File: src/rtl/prog_truth_table_gate_if.sv
// Configuration port of the programmable truth-table gate: serial table load
// handshake plus load status flags.
interface prog_truth_table_gate_if;
    logic cfg_start;
    logic cfg_abort;
    logic cfg_valid;
    logic cfg_bit;
    logic cfg_ready;
    logic cfg_done;
    logic cfg_err;
    logic busy;

    modport master (
        output cfg_start, cfg_abort, cfg_valid, cfg_bit,
        input  cfg_ready, cfg_done, cfg_err, busy
    );

    modport slave (
        input  cfg_start, cfg_abort, cfg_valid, cfg_bit,
        output cfg_ready, cfg_done, cfg_err, busy
    );
endinterface

File: src/rtl/prog_truth_table_gate.sv
// Run-time programmable N-input truth-table gate. The table is loaded serially into a shadow
// register and committed atomically; the output follows only inputs that held for SETTLE cycles.
module prog_truth_table_gate #(
    parameter int          N_IN    = 3,
    parameter logic [63:0] INIT_TT = 64'h01,
    parameter int          SETTLE  = 4
) (
    input  logic            clk,
    input  logic            rst_n,
    input  logic [N_IN-1:0] in,
    output logic            out,
    output logic            out_valid,
    prog_truth_table_gate_if.slave cfg
);
    localparam int TT_W  = 1 << N_IN;
    localparam int BIT_W = N_IN + 1;
    localparam int CNT_W = (SETTLE > 1) ? $clog2(SETTLE) : 1;
    localparam logic [CNT_W-1:0] CNT_MAX  = CNT_W'(SETTLE - 1);
    localparam logic [BIT_W-1:0] LAST_BIT = BIT_W'(TT_W - 1);
    localparam logic [TT_W-1:0]  TT_RST   = INIT_TT[TT_W-1:0];

    typedef enum logic [1:0] {
        ST_RUN    = 2'd0,
        ST_LOAD   = 2'd1,
        ST_COMMIT = 2'd2
    } state_t;

    state_t            r_state;
    state_t            w_state_nxt;
    logic [TT_W-1:0]   r_tt;
    logic [TT_W-1:0]   r_shadow;
    logic [BIT_W-1:0]  r_bit_idx;
    logic [N_IN-1:0]   r_in_q;
    logic [CNT_W-1:0]  r_cnt;
    logic              r_out;
    logic              r_out_valid;
    logic              r_cfg_ready;
    logic              r_cfg_done;
    logic              r_cfg_err;
    logic              r_busy;
    logic              w_settled;
    logic              w_accept;
    logic              w_last;
    logic              w_start_run;

    assign w_settled   = (in == r_in_q) && (r_cnt == CNT_MAX);
    assign w_accept    = (r_state == ST_LOAD) && cfg.cfg_valid && !cfg.cfg_abort;
    assign w_last      = (r_bit_idx == LAST_BIT);
    assign w_start_run = (r_state == ST_RUN) && cfg.cfg_start;

    assign out           = r_out;
    assign out_valid     = r_out_valid;
    assign cfg.cfg_ready = r_cfg_ready;
    assign cfg.cfg_done  = r_cfg_done;
    assign cfg.cfg_err   = r_cfg_err;
    assign cfg.busy      = r_busy;

    // Load sequencer state register
    always_ff @(posedge clk or negedge rst_n) begin
        if (!rst_n) begin
            r_state <= ST_RUN;
        end else begin
            r_state <= w_state_nxt;
        end
    end

    // Load sequencer next-state; abort outranks a same-cycle bit transfer
    always_comb begin
        w_state_nxt = r_state;
        case (r_state)
            ST_RUN: begin
                if (cfg.cfg_start) begin
                    w_state_nxt = ST_LOAD;
                end else begin
                    w_state_nxt = ST_RUN;
                end
            end
            ST_LOAD: begin
                if (cfg.cfg_abort) begin
                    w_state_nxt = ST_RUN;
                end else if (w_accept && w_last) begin
                    w_state_nxt = ST_COMMIT;
                end else begin
                    w_state_nxt = ST_LOAD;
                end
            end
            ST_COMMIT: begin
                w_state_nxt = ST_RUN;
            end
            default: begin
                w_state_nxt = ST_RUN;
            end
        endcase
    end

    // Status flags are decoded from the next state so they line up with the state register
    always_ff @(posedge clk or negedge rst_n) begin
        if (!rst_n) begin
            r_cfg_ready <= 1'b0;
            r_cfg_done  <= 1'b0;
            r_busy      <= 1'b0;
        end else begin
            r_cfg_ready <= (w_state_nxt == ST_LOAD);
            r_cfg_done  <= (w_state_nxt == ST_COMMIT);
            r_busy      <= (w_state_nxt != ST_RUN);
        end
    end

    // Sticky protocol error: a bit offered while no load is open; a new load request clears it
    always_ff @(posedge clk or negedge rst_n) begin
        if (!rst_n) begin
            r_cfg_err <= 1'b0;
        end else if (w_start_run) begin
            r_cfg_err <= 1'b0;
        end else if (cfg.cfg_valid && (r_state != ST_LOAD)) begin
            r_cfg_err <= 1'b1;
        end else begin
            r_cfg_err <= r_cfg_err;
        end
    end

    // Shadow table capture and bit pointer
    always_ff @(posedge clk or negedge rst_n) begin
        if (!rst_n) begin
            r_shadow  <= {TT_W{1'b0}};
            r_bit_idx <= {BIT_W{1'b0}};
        end else if (w_start_run) begin
            r_shadow  <= {TT_W{1'b0}};
            r_bit_idx <= {BIT_W{1'b0}};
        end else if ((r_state == ST_LOAD) && cfg.cfg_abort) begin
            r_shadow  <= {TT_W{1'b0}};
            r_bit_idx <= {BIT_W{1'b0}};
        end else if (w_accept) begin
            r_shadow[r_bit_idx[N_IN-1:0]] <= cfg.cfg_bit;
            r_bit_idx                     <= r_bit_idx + BIT_W'(1);
        end else begin
            r_shadow  <= r_shadow;
            r_bit_idx <= r_bit_idx;
        end
    end

    // Active table: replaced as a whole only in the commit cycle
    always_ff @(posedge clk or negedge rst_n) begin
        if (!rst_n) begin
            r_tt <= TT_RST;
        end else if (r_state == ST_COMMIT) begin
            r_tt <= r_shadow;
        end else begin
            r_tt <= r_tt;
        end
    end

    // Settle filter; a commit restarts the count so the new table is applied only after a full window
    always_ff @(posedge clk or negedge rst_n) begin
        if (!rst_n) begin
            r_in_q      <= {N_IN{1'b0}};
            r_cnt       <= {CNT_W{1'b0}};
            r_out       <= 1'b0;
            r_out_valid <= 1'b0;
        end else begin
            r_in_q <= in;
            if (r_state == ST_COMMIT) begin
                r_cnt <= {CNT_W{1'b0}};
            end else if (in != r_in_q) begin
                r_cnt <= {CNT_W{1'b0}};
            end else if (r_cnt != CNT_MAX) begin
                r_cnt <= r_cnt + CNT_W'(1);
            end else begin
                r_cnt <= r_cnt;
            end
            if (w_settled) begin
                r_out       <= r_tt[in];
                r_out_valid <= 1'b1;
            end else begin
                r_out       <= r_out;
                r_out_valid <= r_out_valid;
            end
        end
    end
endmodule
File: src/flat_wrapper.sv
// flat-port wrapper written by rule: the top's interface ports become plain ports
module prog_truth_table_gate_flat 
#(
    parameter int          N_IN    = 3,
    parameter logic [63:0] INIT_TT = 64'h01,
    parameter int          SETTLE  = 4
)
  (clk, rst_n, in, out, out_valid, cfg_cfg_start, cfg_cfg_abort, cfg_cfg_valid, cfg_cfg_bit, cfg_cfg_ready, cfg_cfg_done, cfg_cfg_err, cfg_busy);
  prog_truth_table_gate_if cfg_i ();
  input  logic clk;
  input  logic rst_n;
  input  logic [N_IN-1:0] in;
  output logic out;
  output logic out_valid;
  input wire logic [$bits(cfg_i.cfg_start)-1:0] cfg_cfg_start;
  input wire logic [$bits(cfg_i.cfg_abort)-1:0] cfg_cfg_abort;
  input wire logic [$bits(cfg_i.cfg_valid)-1:0] cfg_cfg_valid;
  input wire logic [$bits(cfg_i.cfg_bit)-1:0] cfg_cfg_bit;
  output wire logic [$bits(cfg_i.cfg_ready)-1:0] cfg_cfg_ready;
  output wire logic [$bits(cfg_i.cfg_done)-1:0] cfg_cfg_done;
  output wire logic [$bits(cfg_i.cfg_err)-1:0] cfg_cfg_err;
  output wire logic [$bits(cfg_i.busy)-1:0] cfg_busy;
  assign cfg_i.cfg_start = cfg_cfg_start;
  assign cfg_i.cfg_abort = cfg_cfg_abort;
  assign cfg_i.cfg_valid = cfg_cfg_valid;
  assign cfg_i.cfg_bit = cfg_cfg_bit;
  assign cfg_cfg_ready = cfg_i.cfg_ready;
  assign cfg_cfg_done = cfg_i.cfg_done;
  assign cfg_cfg_err = cfg_i.cfg_err;
  assign cfg_busy = cfg_i.busy;
  prog_truth_table_gate #(.N_IN(N_IN), .INIT_TT(INIT_TT), .SETTLE(SETTLE)) u_core (.clk(clk), .rst_n(rst_n), .in(in), .out(out), .out_valid(out_valid), .cfg(cfg_i));
endmodule
File: config.mk
export PLATFORM = asap7
export DESIGN_NAME = prog_truth_table_gate_flat
export DESIGN_NICKNAME = d
export VERILOG_FILES = /design/src/rtl/prog_truth_table_gate_if.sv /design/src/rtl/prog_truth_table_gate.sv /design/src/flat_wrapper.sv
export SDC_FILE = /design/constraint.sdc
export NUM_CORES = 1
export LEC_CHECK = 0
export BUFFER_PORTS_ARGS = -buffer_cell BUFx2_ASAP7_75t_R
export CAP_MARGIN = 20
export CELL_PAD_IN_SITES_DETAIL_PLACEMENT = 0
export CELL_PAD_IN_SITES_GLOBAL_PLACEMENT = 1
export CORE_MARGIN = 1
export CORE_UTILIZATION = 30
export CORNER = TC
export DETAILED_ROUTE_END_ITERATION = 10
export HOLD_SLACK_MARGIN = 10.0
export PLACE_DENSITY_LB_ADDON = 0.1
export SKIP_CTS_REPAIR_TIMING = 1
export SYNTH_ARGS = -nofsm -noshare
export SYNTH_HDL_FRONTEND = slang
export SYNTH_SLANG_ARGS = --single-unit
File: constraint.sdc
# times in ps, capacitances in fF
create_clock -name clk -period 510 [get_ports clk]
set_input_delay 102 -clock clk [delete_from_list [all_inputs] [get_ports clk]]
set_output_delay 102 -clock clk [all_outputs]
set_load 1 [all_outputs]
==> flow_summary_export.csv, run 1 <==
group,metric,value,unit
clock_network,numCtsBuffers,5,
status,status,"completed",
final_layout,drive_above_1_share,24.9,%
die,io_pins,15,
route,postRouteAntennaNets,0,
grt,grtUsagem2,9.80,%
hold_path,hold_depth,1,
grt,grt_max_degree,32,
power_and_ir_drop,power,0.103,mW
final_layout,multiInputGateArea,8.85,µm²
place,dpl-instance-area,25.6,µm²
critical_path,worst-setup-path-type,"reg2out",
route,routed_wl,372,µm
job,drv_cap,0,
hold_path,hp-class,"in2reg",
clock_network,cts_buffer_depth,2,
grt,grt_usage,4.53,%
grt,grt_pass1_wl,634,µm
synth,yosys.cell_count.top_type,"DFFASRHQNx1",
route,via_per_inst,5.65,
timing,worst_pin_slew,145,ps
timing,whs,55.9,ps
route,avgRoutedWirePerCell,1.51,µm
clock_network,clkTransAtPathRegs,28,ps
timing,slew_viol_final,0,
critical_path,cpMaxStageDelayCell,"DFFASRHQNx1",
critical_path,r2r_cells,4,
timing,clock.fmax,3.12,GHz
synth,synth_cell_types,24,
critical_path,r2r_end,"u_core.r_shadow[7]",
synth,seq_area_frac_synth,53.4,%
synth,ys_ff_latch,31,
power_and_ir_drop,ir_drop,0.00106,V
synth,synth_top_area_cell,"DFFASRHQNx1",
die,die_h,10.6,µm
timing,min_period,320,ps
critical_path,worst-path-buf-inv,2,
place,hpwl,266,µm
grt,top_usage_layer,"M2",
place,gp_congestion,0.495,
timing,finalSetupTns,0,ps
timing,hold_viol,0,
synth,netlist_instances,141,
timing,rsz0062_at_grt,"false",
grt,grt-ovfl-total,0,
clock_network,cts_num_sinks,31,
route,via_count,1396,
place,io_buffers,14,
synth,syn_area,22.0,µm²
synth,synth_ff_type,"DFFASRHQNx1",
hold_path,hold_end,"u_core.r_in_q[0]",
route,dr_wl_m3,192,µm
die,start_util,30.8,%
final_layout,nNetsFinal,195,
route,drc,0,
clock_network,clock_latency,49,ps
timing,max-slew-margin-rel,54.8,%
final_layout,antenna_cells,0,
final_layout,fin_area,26.1,µm²
die,die_area,112,µm²
synth,yosys.area.top_type_share,53.4,%
die,fp.coreArea,71.4,µm²
synth,synthTopCellsByArea,"DFFASRHQNx1 (53%), NAND2x1 (7.2%), OA211x2 (6.9%), AND3x1 (5.2%), AOI21x1 (4.2%)",
final_layout,syn_to_final_growth,18.5,%
die,dieWidth,10.6,µm
clock_network,htree_num_levels,2,
final_layout,fill_cells,361,
synth,ys_warn_count,1,
grt,first_global_vias,1379,
route,m2_length,143,µm
critical_path,cp_slowest_stage_delay,80,ps
critical_path,crit_family,"buffers and inverters",
clock_network,cts_tree,"built",
timing,setup_violations,0,
die,fp-row-count,31,
route,dr.pass1.iters,3,
power_and_ir_drop,power_density,3970,nW/µm²
route,routed-wl-m4,23,µm
hold_path,hp-start,"in[0]",
final_layout,seqCellArea,11.8,µm²
synth,synth_common_cells,"DFFASRHQNx1 (31), INVx1 (19), NAND2x1 (18)",
critical_path,required,408,ps
synth,ys_async_sr_fraction,100,%
critical_path,start_kind,"flip-flop",
timing,fin_worst_skew,4.52,ps
clock_network,root_buffer,"BUFx2",
synth,syn_area_per_cell,0.156,µm²
critical_path,r2r_setup_slack,218,ps
grt,use_m4,1.79,%
critical_path,r2r_start,"u_core.cfg.cfg_ready",
grt,m3_usage,8.83,%
critical_path,worst_ep_arrival_time,218,ps
timing,fin_crit_sh,62.8,%
critical_path,worstPathMaxFanout,11,
critical_path,crit_path_end_kind,"primary output",
route,drtIter0Drc,40,
power_and_ir_drop,leakagePower,16.0,nW
critical_path,crit_chain,"INVx1, BUFx2",
## metal layers
| layer | vias to the layer above | part of all wire [%] |
|---|---|---|
| M1 | 541 | - |
| M2 | 789 | 38 |
| M3 | 52 | 52 |
| M4 | 14 | 6.2 |
| M5 | 0 | 3.2 |
| M6 | 0 | 0 |
| M7 | - | 0 |
## sequential cells by signal, summed over array words and instances (netlist names)
register              count
u_core.cfg.cfg_ready      1
u_core.out                1
u_core.out_valid          1
u_core.r_bit_idx          4
u_core.r_tt               8
u_core.cfg.busy           1
u_core.r_in_q             3
u_core.r_cnt              2
u_core.r_shadow           8
u_core.cfg.cfg_done       1
u_core.cfg.cfg_err        1
## cells by family after synthesis
group	count (synthesis)	share of synthesized area, %
AO/OA/AOI/OAI	30	16.1
other	1	0.199
buffers and inverters	25	6.10
XOR/XNOR	3	2.19
AND/OR/NAND/NOR	51	21.9
flip-flops	31	53.4
## worst register-to-register path, stage delays in order (launching register included)
cell and delay, ps:
DFFASRHQNx1 106, OR2x2 55, OR5x2 74, NAND2x1 17
OA211x2 28
## worst max-delay path by stage
stage / end / from / cells after the start / slack [ps]
floorplan: u_core.out / in[1] / 5 / 237
global placement: u_core.r_shadow[7] / cfg_cfg_abort / 5 / 216
detailed placement: u_core.r_shadow[7] / cfg_cfg_abort / 5 / 215
CTS: cfg_cfg_done / u_core.cfg.cfg_done / 2 / 187
global route: cfg_cfg_done / u_core.cfg.cfg_done / 2 / 177
finish: cfg_cfg_done / u_core.cfg.cfg_done / 2 / 190
## cells in the final DEF, fill, tap and decap left out
master / n
XNOR2x2: 3
INVx1: 19
OR3x1: 4
OR4x1: 3
OA211x2: 13
AOI21x1: 8
NOR3x1: 1
AO31x2: 1
AND2x2: 3
OAI21x1: 3
OR2x2: 1
BUFx2: 20
NOR2x1: 1
AO32x1: 1
OR5x1: 5
OR5x2: 1
AO21x1: 1
TIEHIx1: 31
OA21x2: 3
NOR2x2: 1
NAND2x1: 18
AND3x1: 13
DFFASRHQNx1: 31
## where the power goes
part	leakage, nW	internal, mW	switching, mW
sequential	4.67	0.0477	0.00355
combinational	11.0	0.00753	0.0108
clock	0.409	0.0120	0.0219
## per-stage QoR
step	util, %	worst slack [ps]	instances
final	36.5	190	247
after floorplan	-	237	171
after CTS	36.5	187	247
after global routing	36.5	177	247
after global placement	35.9	216	241
after detailed placement	35.9	215	241
## area by class of cell
type	count	share of cell area [%]
Clock buffer	6	1.68
Inverter	19	3.19
Multi-Input combinational cell	84	34.0
Sequential cell	31	45.1
Tap cell	62	6.94
Tie cell	31	5.20
Timing Repair Buffer	14	3.92
Power figures use the tool's default switching activity.
==> run 2, diff against run 1 <==
--- a/config.mk
+++ b/config.mk
@@ -5,6 +5,7 @@
 export SDC_FILE = /design/constraint.sdc
 export NUM_CORES = 1
 export LEC_CHECK = 0
+export ABC_AREA = 1
 export BUFFER_PORTS_ARGS = -buffer_cell BUFx2_ASAP7_75t_R
 export CAP_MARGIN = 20
 export CELL_PAD_IN_SITES_DETAIL_PLACEMENT = 0
==> constraint.sdc (replaced) <==
# times in ps, capacitances in fF
create_clock -name clk -period 330 [get_ports clk]
set_input_delay 66 -clock clk [delete_from_list [all_inputs] [get_ports clk]]
set_output_delay 66 -clock clk [all_outputs]
set_load 1 [all_outputs]
==> run 2 against run 1 <==
Sequential share of layout area is 6.2 points lower. Largest cell class is now multi-input combinational cells. Non-clock buffer count is 2 higher. Design area is 16% higher. Sequential power is 51% higher. Setup slack worse by 120 ps. Global-route usage is 0.29 points lower. Synthesized cell count is 30% higher. Via count is 8.0% higher.
==> flow_summary_export.csv, run 2 <==
group,metric,value,unit
die,die_area,126,µm²
die,dieWidth,11.2,µm
clock_network,clock_latency,52,ps
critical_path,worstSetupStartpoint,"u_core.cfg.cfg_done",
timing,setup_violations,0,
hold_path,hp-class,"in2reg",
synth,ys_ff_latch,31,
place,dpl-instance-area,29.3,µm²
timing,finalSetupTns,0,ps
power_and_ir_drop,leakagePower,19.3,nW
final_layout,fill_cells,440,
hold_path,hp-start,"in[2]",
grt,grt_pass1_wl,661,µm
clock_network,htree_num_levels,2,
critical_path,crit_path_end_kind,"primary output",
power_and_ir_drop,ir_drop,0.00181,V
synth,ys_warn_count,1,
route,via_count,1508,
critical_path,worst-setup-path-type,"reg2out",
synth,synth_common_cells,"DFFASRHQNx1 (31), NAND2x1 (31), NOR2x1 (27)",
synth,seq_area_frac_synth,46.2,%
grt,grt_usage,4.24,%
synth,synth_ff_type,"DFFASRHQNx1",
hold_path,hold_end,"u_core.r_in_q[2]",
final_layout,syn_to_final_growth,18.6,%
timing,slew_viol_final,0,
critical_path,r2r_start,"u_core.cfg.cfg_ready",
clock_network,cts_tree,"built",
synth,synth_top_area_cell,"DFFASRHQNx1",
final_layout,multiInputGateArea,11.8,µm²
timing,worst_pin_slew,151,ps
final_layout,nNetsFinal,241,
critical_path,r2r_setup_slack,75,ps
final_layout,layout_common_cells,"NAND2x1 (31), DFFASRHQNx1 (31), TIEHIx1 (31)",
critical_path,required,264,ps
hold_path,hold_depth,1,
status,status,"completed",
final_layout,drive_above_1_share,17.6,%
place,hpwl,305,µm
route,dr.pass1.iters,2,
route,avgRoutedWirePerCell,1.32,µm
die,io_pins,15,
synth,synth_cell_types,25,
clock_network,cts_num_sinks,31,
critical_path,worst_ep_arrival_time,193,ps
final_layout,antenna_cells,0,
place,gp_congestion,0.492,
timing,clock.fmax,3.87,GHz
final_layout,fin_area,30.2,µm²
critical_path,r2r_cells,5,
grt,grt_max_degree,20,
timing,rsz0062_at_grt,"false",
synth,syn_area,25.4,µm²
timing,whs,17.0,ps
synth,synthTopCellsByArea,"DFFASRHQNx1 (46%), NAND2x1 (11%), NOR2x1 (9.3%), AOI21x1 (6.0%), INVx1 (4.5%)",
final_layout,seqCellArea,11.8,µm²
clock_network,numCtsBuffers,5,
synth,syn_area_per_cell,0.138,µm²
route,via_per_inst,5.04,
power_and_ir_drop,power_density,6640,nW/µm²
critical_path,worstPathMaxFanout,5,
synth,netlist_instances,184,
final_layout,reg_top3,"u_core.r_shadow (8), u_core.r_tt (8), u_core.r_bit_idx (4)",
die,fp-row-count,33,
timing,fin_crit_sh,78.3,%
clock_network,cts_buffer_depth,2,
route,drtIter0Drc,20,
timing,max-slew-margin-rel,52.8,%
grt,grt-ovfl-total,0,
die,fp.coreArea,81.8,µm²
power_and_ir_drop,power,0.200,mW
timing,min_period,259,ps
place,io_buffers,14,
die,die_h,11.2,µm
timing,hold_viol,0,
job,drv_cap,0,
critical_path,r2r_end,"u_core.r_shadow[2]",
clock_network,clkTransAtPathRegs,33,ps
timing,fin_worst_skew,5.44,ps
synth,ys_async_sr_fraction,100,%
route,postRouteAntennaNets,0,
synth,yosys.area.top_type_share,46.2,%
grt,first_global_vias,1397,
die,start_util,31.1,%
route,routed_wl,395,µm
critical_path,start_kind,"flip-flop",
clock_network,root_buffer,"BUFx2",
route,drc,0,
run 2: changes by cell type in the layout (fill, tap and decap cells not counted), moves of 6 or more:
| cell | before | now |
|---|---|---|
| OA211x2 | 13 | 0 |
| INVx1 | 19 | 26 |
| OAI21x1 | 3 | 9 |
| NOR2x1 | 1 | 27 |
| NAND2x1 | 18 | 31 |
| AO21x1 | 1 | 11 |
| AND3x1 | 13 | 7 |
run 2: cell type report:
class	instances	area share [%]
Tap cell	66	6.38
Multi-Input combinational cell	118	39.0
Timing Repair Buffer	16	3.91
Clock buffer	7	2.46
Inverter	29	4.59
Sequential cell	31	38.9
Clock inverter	1	0.242
Tie cell	31	4.49
run 2: where the power goes:
group / total (mW) / internal (mW) / leakage (nW) / switching [mW]
Combinational: 0.0433 / 0.0146 / 13.6 / 0.0287
Clock: 0.0797 / 0.0394 / 0.964 / 0.0403
Sequential: 0.0773 / 0.0737 / 4.68 / 0.00358
run 2: stage by stage:
step / util [%] / worst slack (ps) / std cells
after floorplan: - / 93.9 / 214
after global placement: 35.8 / 79.5 / 290
after detailed placement: 35.8 / 79.0 / 290
after CTS: 36.8 / 69.7 / 298
after global routing: 36.9 / 61.0 / 299
final: 36.9 / 71.5 / 299
run 2: critical path, cell delays in order (launching register included):
cell	delay, ps
DFFASRHQNx1	87
INVx1	28
BUFx2	25
run 2: logic make-up after synthesis:
| group | after synthesis | synth area share [%] |
|---|---|---|
| buf+inv | 34 | 7.39 |
| xor+xnor | 3 | 1.89 |
| compound gates | 37 | 15.5 |
| simple gates | 78 | 28.9 |
| other cells | 1 | 0.172 |
| flops | 31 | 46.2 |
run 2: worst max-delay path by stage:
stage | end | cells after the start | slack [ps]
2_1_floorplan | u_core.r_shadow[0] | 5 | 94
3_3_place_gp | u_core.r_bit_idx[3] | 5 | 80
3_5_place_dp | u_core.r_bit_idx[3] | 5 | 79
4_1_cts | cfg_cfg_done | 2 | 70
5_1_grt | cfg_cfg_done | 2 | 61
6_report | cfg_cfg_done | 2 | 71
run 2: layer usage:
layer,track usage (%),routed length [µm],up-vias
M2,9.91,178,829
M3,8.03,186,32
M1,-,-,634
M4,1.52,19,13
M5,1.34,12,0
M7,0,0,-
M6,0,0,0
==> run 3, diff against run 2 <==
--- a/config.mk
+++ b/config.mk
@@ -5,7 +5,7 @@
 export SDC_FILE = /design/constraint.sdc
 export NUM_CORES = 1
 export LEC_CHECK = 0
-export ABC_AREA = 1
+export ABC_AREA = 0
 export BUFFER_PORTS_ARGS = -buffer_cell BUFx2_ASAP7_75t_R
 export CAP_MARGIN = 20
 export CELL_PAD_IN_SITES_DETAIL_PLACEMENT = 0
==> constraint.sdc (replaced) <==
# times in ps, capacitances in fF
create_clock -name clk -period 258 [get_ports clk]
set_input_delay 51.6 -clock clk [delete_from_list [all_inputs] [get_ports clk]]
set_output_delay 51.6 -clock clk [all_outputs]
set_load 1 [all_outputs]
==> run 3 against run 2 <==
Sequential share of layout area grew 4.3 points. Worst hold slack got worse by 5.9 ps. Via count fell by 4.9%. Die area shrank 11%. Register-to-register slack got worse by 61 ps. Clock power is 15% lower. Sequential power rose by 28%. Non-clock buffer count increased by 10. Design area fell by 10%. Cell count fell by 13%. Combinational power decreased by 3%. First-iteration DRC count rose by 35%. Critical endpoint unchanged.
==> flow_summary_export.csv, run 3 (synthesis gave the netlist of run 1 again) <==
group,metric,value,unit
route,routed_wl,379,µm
route,dr.pass1.iters,2,
final_layout,final-instance-count-excl-fill,259,
clock_network,root_buffer,"BUFx2",
final_layout,fill_cells,369,
timing,slew_viol_final,0,
route,drtIter0Drc,27,
grt,first_global_vias,1333,
final_layout,seqCellArea,11.8,µm²
route,drc,0,
clock_network,cts_buffer_depth,2,
critical_path,worst-setup-path-type,"reg2out",
final_layout,syn_to_final_growth,23.6,%
clock_network,numCtsBuffers,5,
hold_path,hp-class,"in2async",
timing,fin_worst_skew,4.68,ps
place,dpl-instance-area,26.1,µm²
timing,finalSetupTns,0,ps
timing,setup_violations,0,
timing,min_period,248,ps
grt,grt_max_degree,24,
final_layout,multiInputGateArea,8.85,µm²
final_layout,antenna_cells,0,
power_and_ir_drop,ir_drop,0.00176,V
power_and_ir_drop,power_density,7670,nW/µm²
final_layout,layout_common_cells,"DFFASRHQNx1 (31), TIEHIx1 (31), BUFx2 (22)",
critical_path,worstSetupStartpoint,"u_core.cfg.cfg_done",
status,status,"completed",
die,die_h,10.6,µm
route,via_count,1434,
critical_path,worstPathMaxFanout,6,
clock_network,cts_tree,"built",
die,die_area,112,µm²
clock_network,htree_num_levels,2,
die,fp.coreArea,71.4,µm²
final_layout,reg_top3,"u_core.r_shadow (8), u_core.r_tt (8), u_core.r_bit_idx (4)",
clock_network,cts_num_sinks,31,
critical_path,required,206,ps
die,fp-row-count,31,
critical_path,start_kind,"flip-flop",
grt,grt_usage,4.45,%
final_layout,nNetsFinal,207,
timing,hold_viol,0,
die,start_util,30.8,%
timing,fin_crit_sh,96.1,%
job,drv_cap,0,
clock_network,clock_latency,50,ps
power_and_ir_drop,leakagePower,18.1,nW
place,gp_congestion,0.506,
timing,max-slew-margin-rel,65.7,%
clock_network,clkTransAtPathRegs,29,ps
place,numPlacedInstances,246,
die,io_pins,15,
final_layout,fin_area,27.2,µm²
grt,grt_pass1_wl,619,µm
grt,grt-ovfl-total,0,
route,avgRoutedWirePerCell,1.46,µm
route,postRouteAntennaNets,0,
timing,rsz0062_at_grt,"false",
timing,clock.fmax,4.04,GHz
critical_path,crit_path_end_kind,"primary output",
critical_path,r2r_start,"u_core.cfg.cfg_done",
place,io_buffers,14,
place,hpwl,281,µm
critical_path,worst_ep_arrival_time,196,ps
route,via_per_inst,5.54,
die,dieWidth,10.6,µm
timing,worst_pin_slew,110,ps
final_layout,finish.utilization,38.1,%
final_layout,drive_above_1_share,29.9,%
## run 3: cell count changes in the layout (fill, tap and decap cells not counted), moves of 6 or more
cell / change
NOR2x1: -26
NAND2x1: -13
AND3x1: +6
INVx1: -8
OAI21x1: -6
OA211x2: +13
BUFx3: +7
AO21x1: -10
## run 3: worst paths after layout
kind | to | slack (ps) | cells past startpoint
min | u_core.out_valid | 11 | 1
min reg2reg | u_core.out_valid | 55 | 1
max | cfg_cfg_done | 10 | 4
max reg2reg | u_core.r_shadow[7] | 13 | 5
min in group clk | u_core.r_in_q[2] | 23 | 2
max in group asynchronous | u_core.cfg.cfg_err | 168 | 2
## run 3: power by group
part           switching (mW)  internal [mW]
registers             0.00458         0.0942
clock network          0.0443         0.0237
logic                  0.0244         0.0174
## run 3: worst max-delay path: stages (launching register included)
cell and delay, ps:
DFFASRHQNx1 65, BUFx3 26, INVx2 13, BUFx4f 22, BUFx2 20
## run 3: area by class of cell
cell class	instances	share of cell area (%)
Clock buffer	6	1.61
Inverter	19	3.11
Multi-Input combinational cell	84	32.6
Sequential cell	31	43.2
Tap cell	62	6.65
Tie cell	31	4.99
Timing Repair Buffer	26	7.83
## run 3: through the flow
| stage | hold WS [ps] | power [mW] | setup slack [ps] |
|---|---|---|---|
| final | 11.1 | 0.208 | 10.2 |
| after global routing | 11.4 | 0.217 | 0.715 |
| after CTS | 3.33 | 0.211 | -13.6 |
| after detailed placement | 55.5 | 0.143 | 13.5 |
| after global placement | 55.8 | 0.143 | 15.2 |
| after floorplan | 24.9 | 0.132 | 2.60 |
## run 3: layer usage
layer  vias up  wire length, µm  global-route usage, %
M1         565                -                      -
M5           0               13                   1.71
M4          12               17                   1.79
M7           -                0                      0
M3          31              200                   9.03
M2         826              148                   9.19
M6           0                0                      0
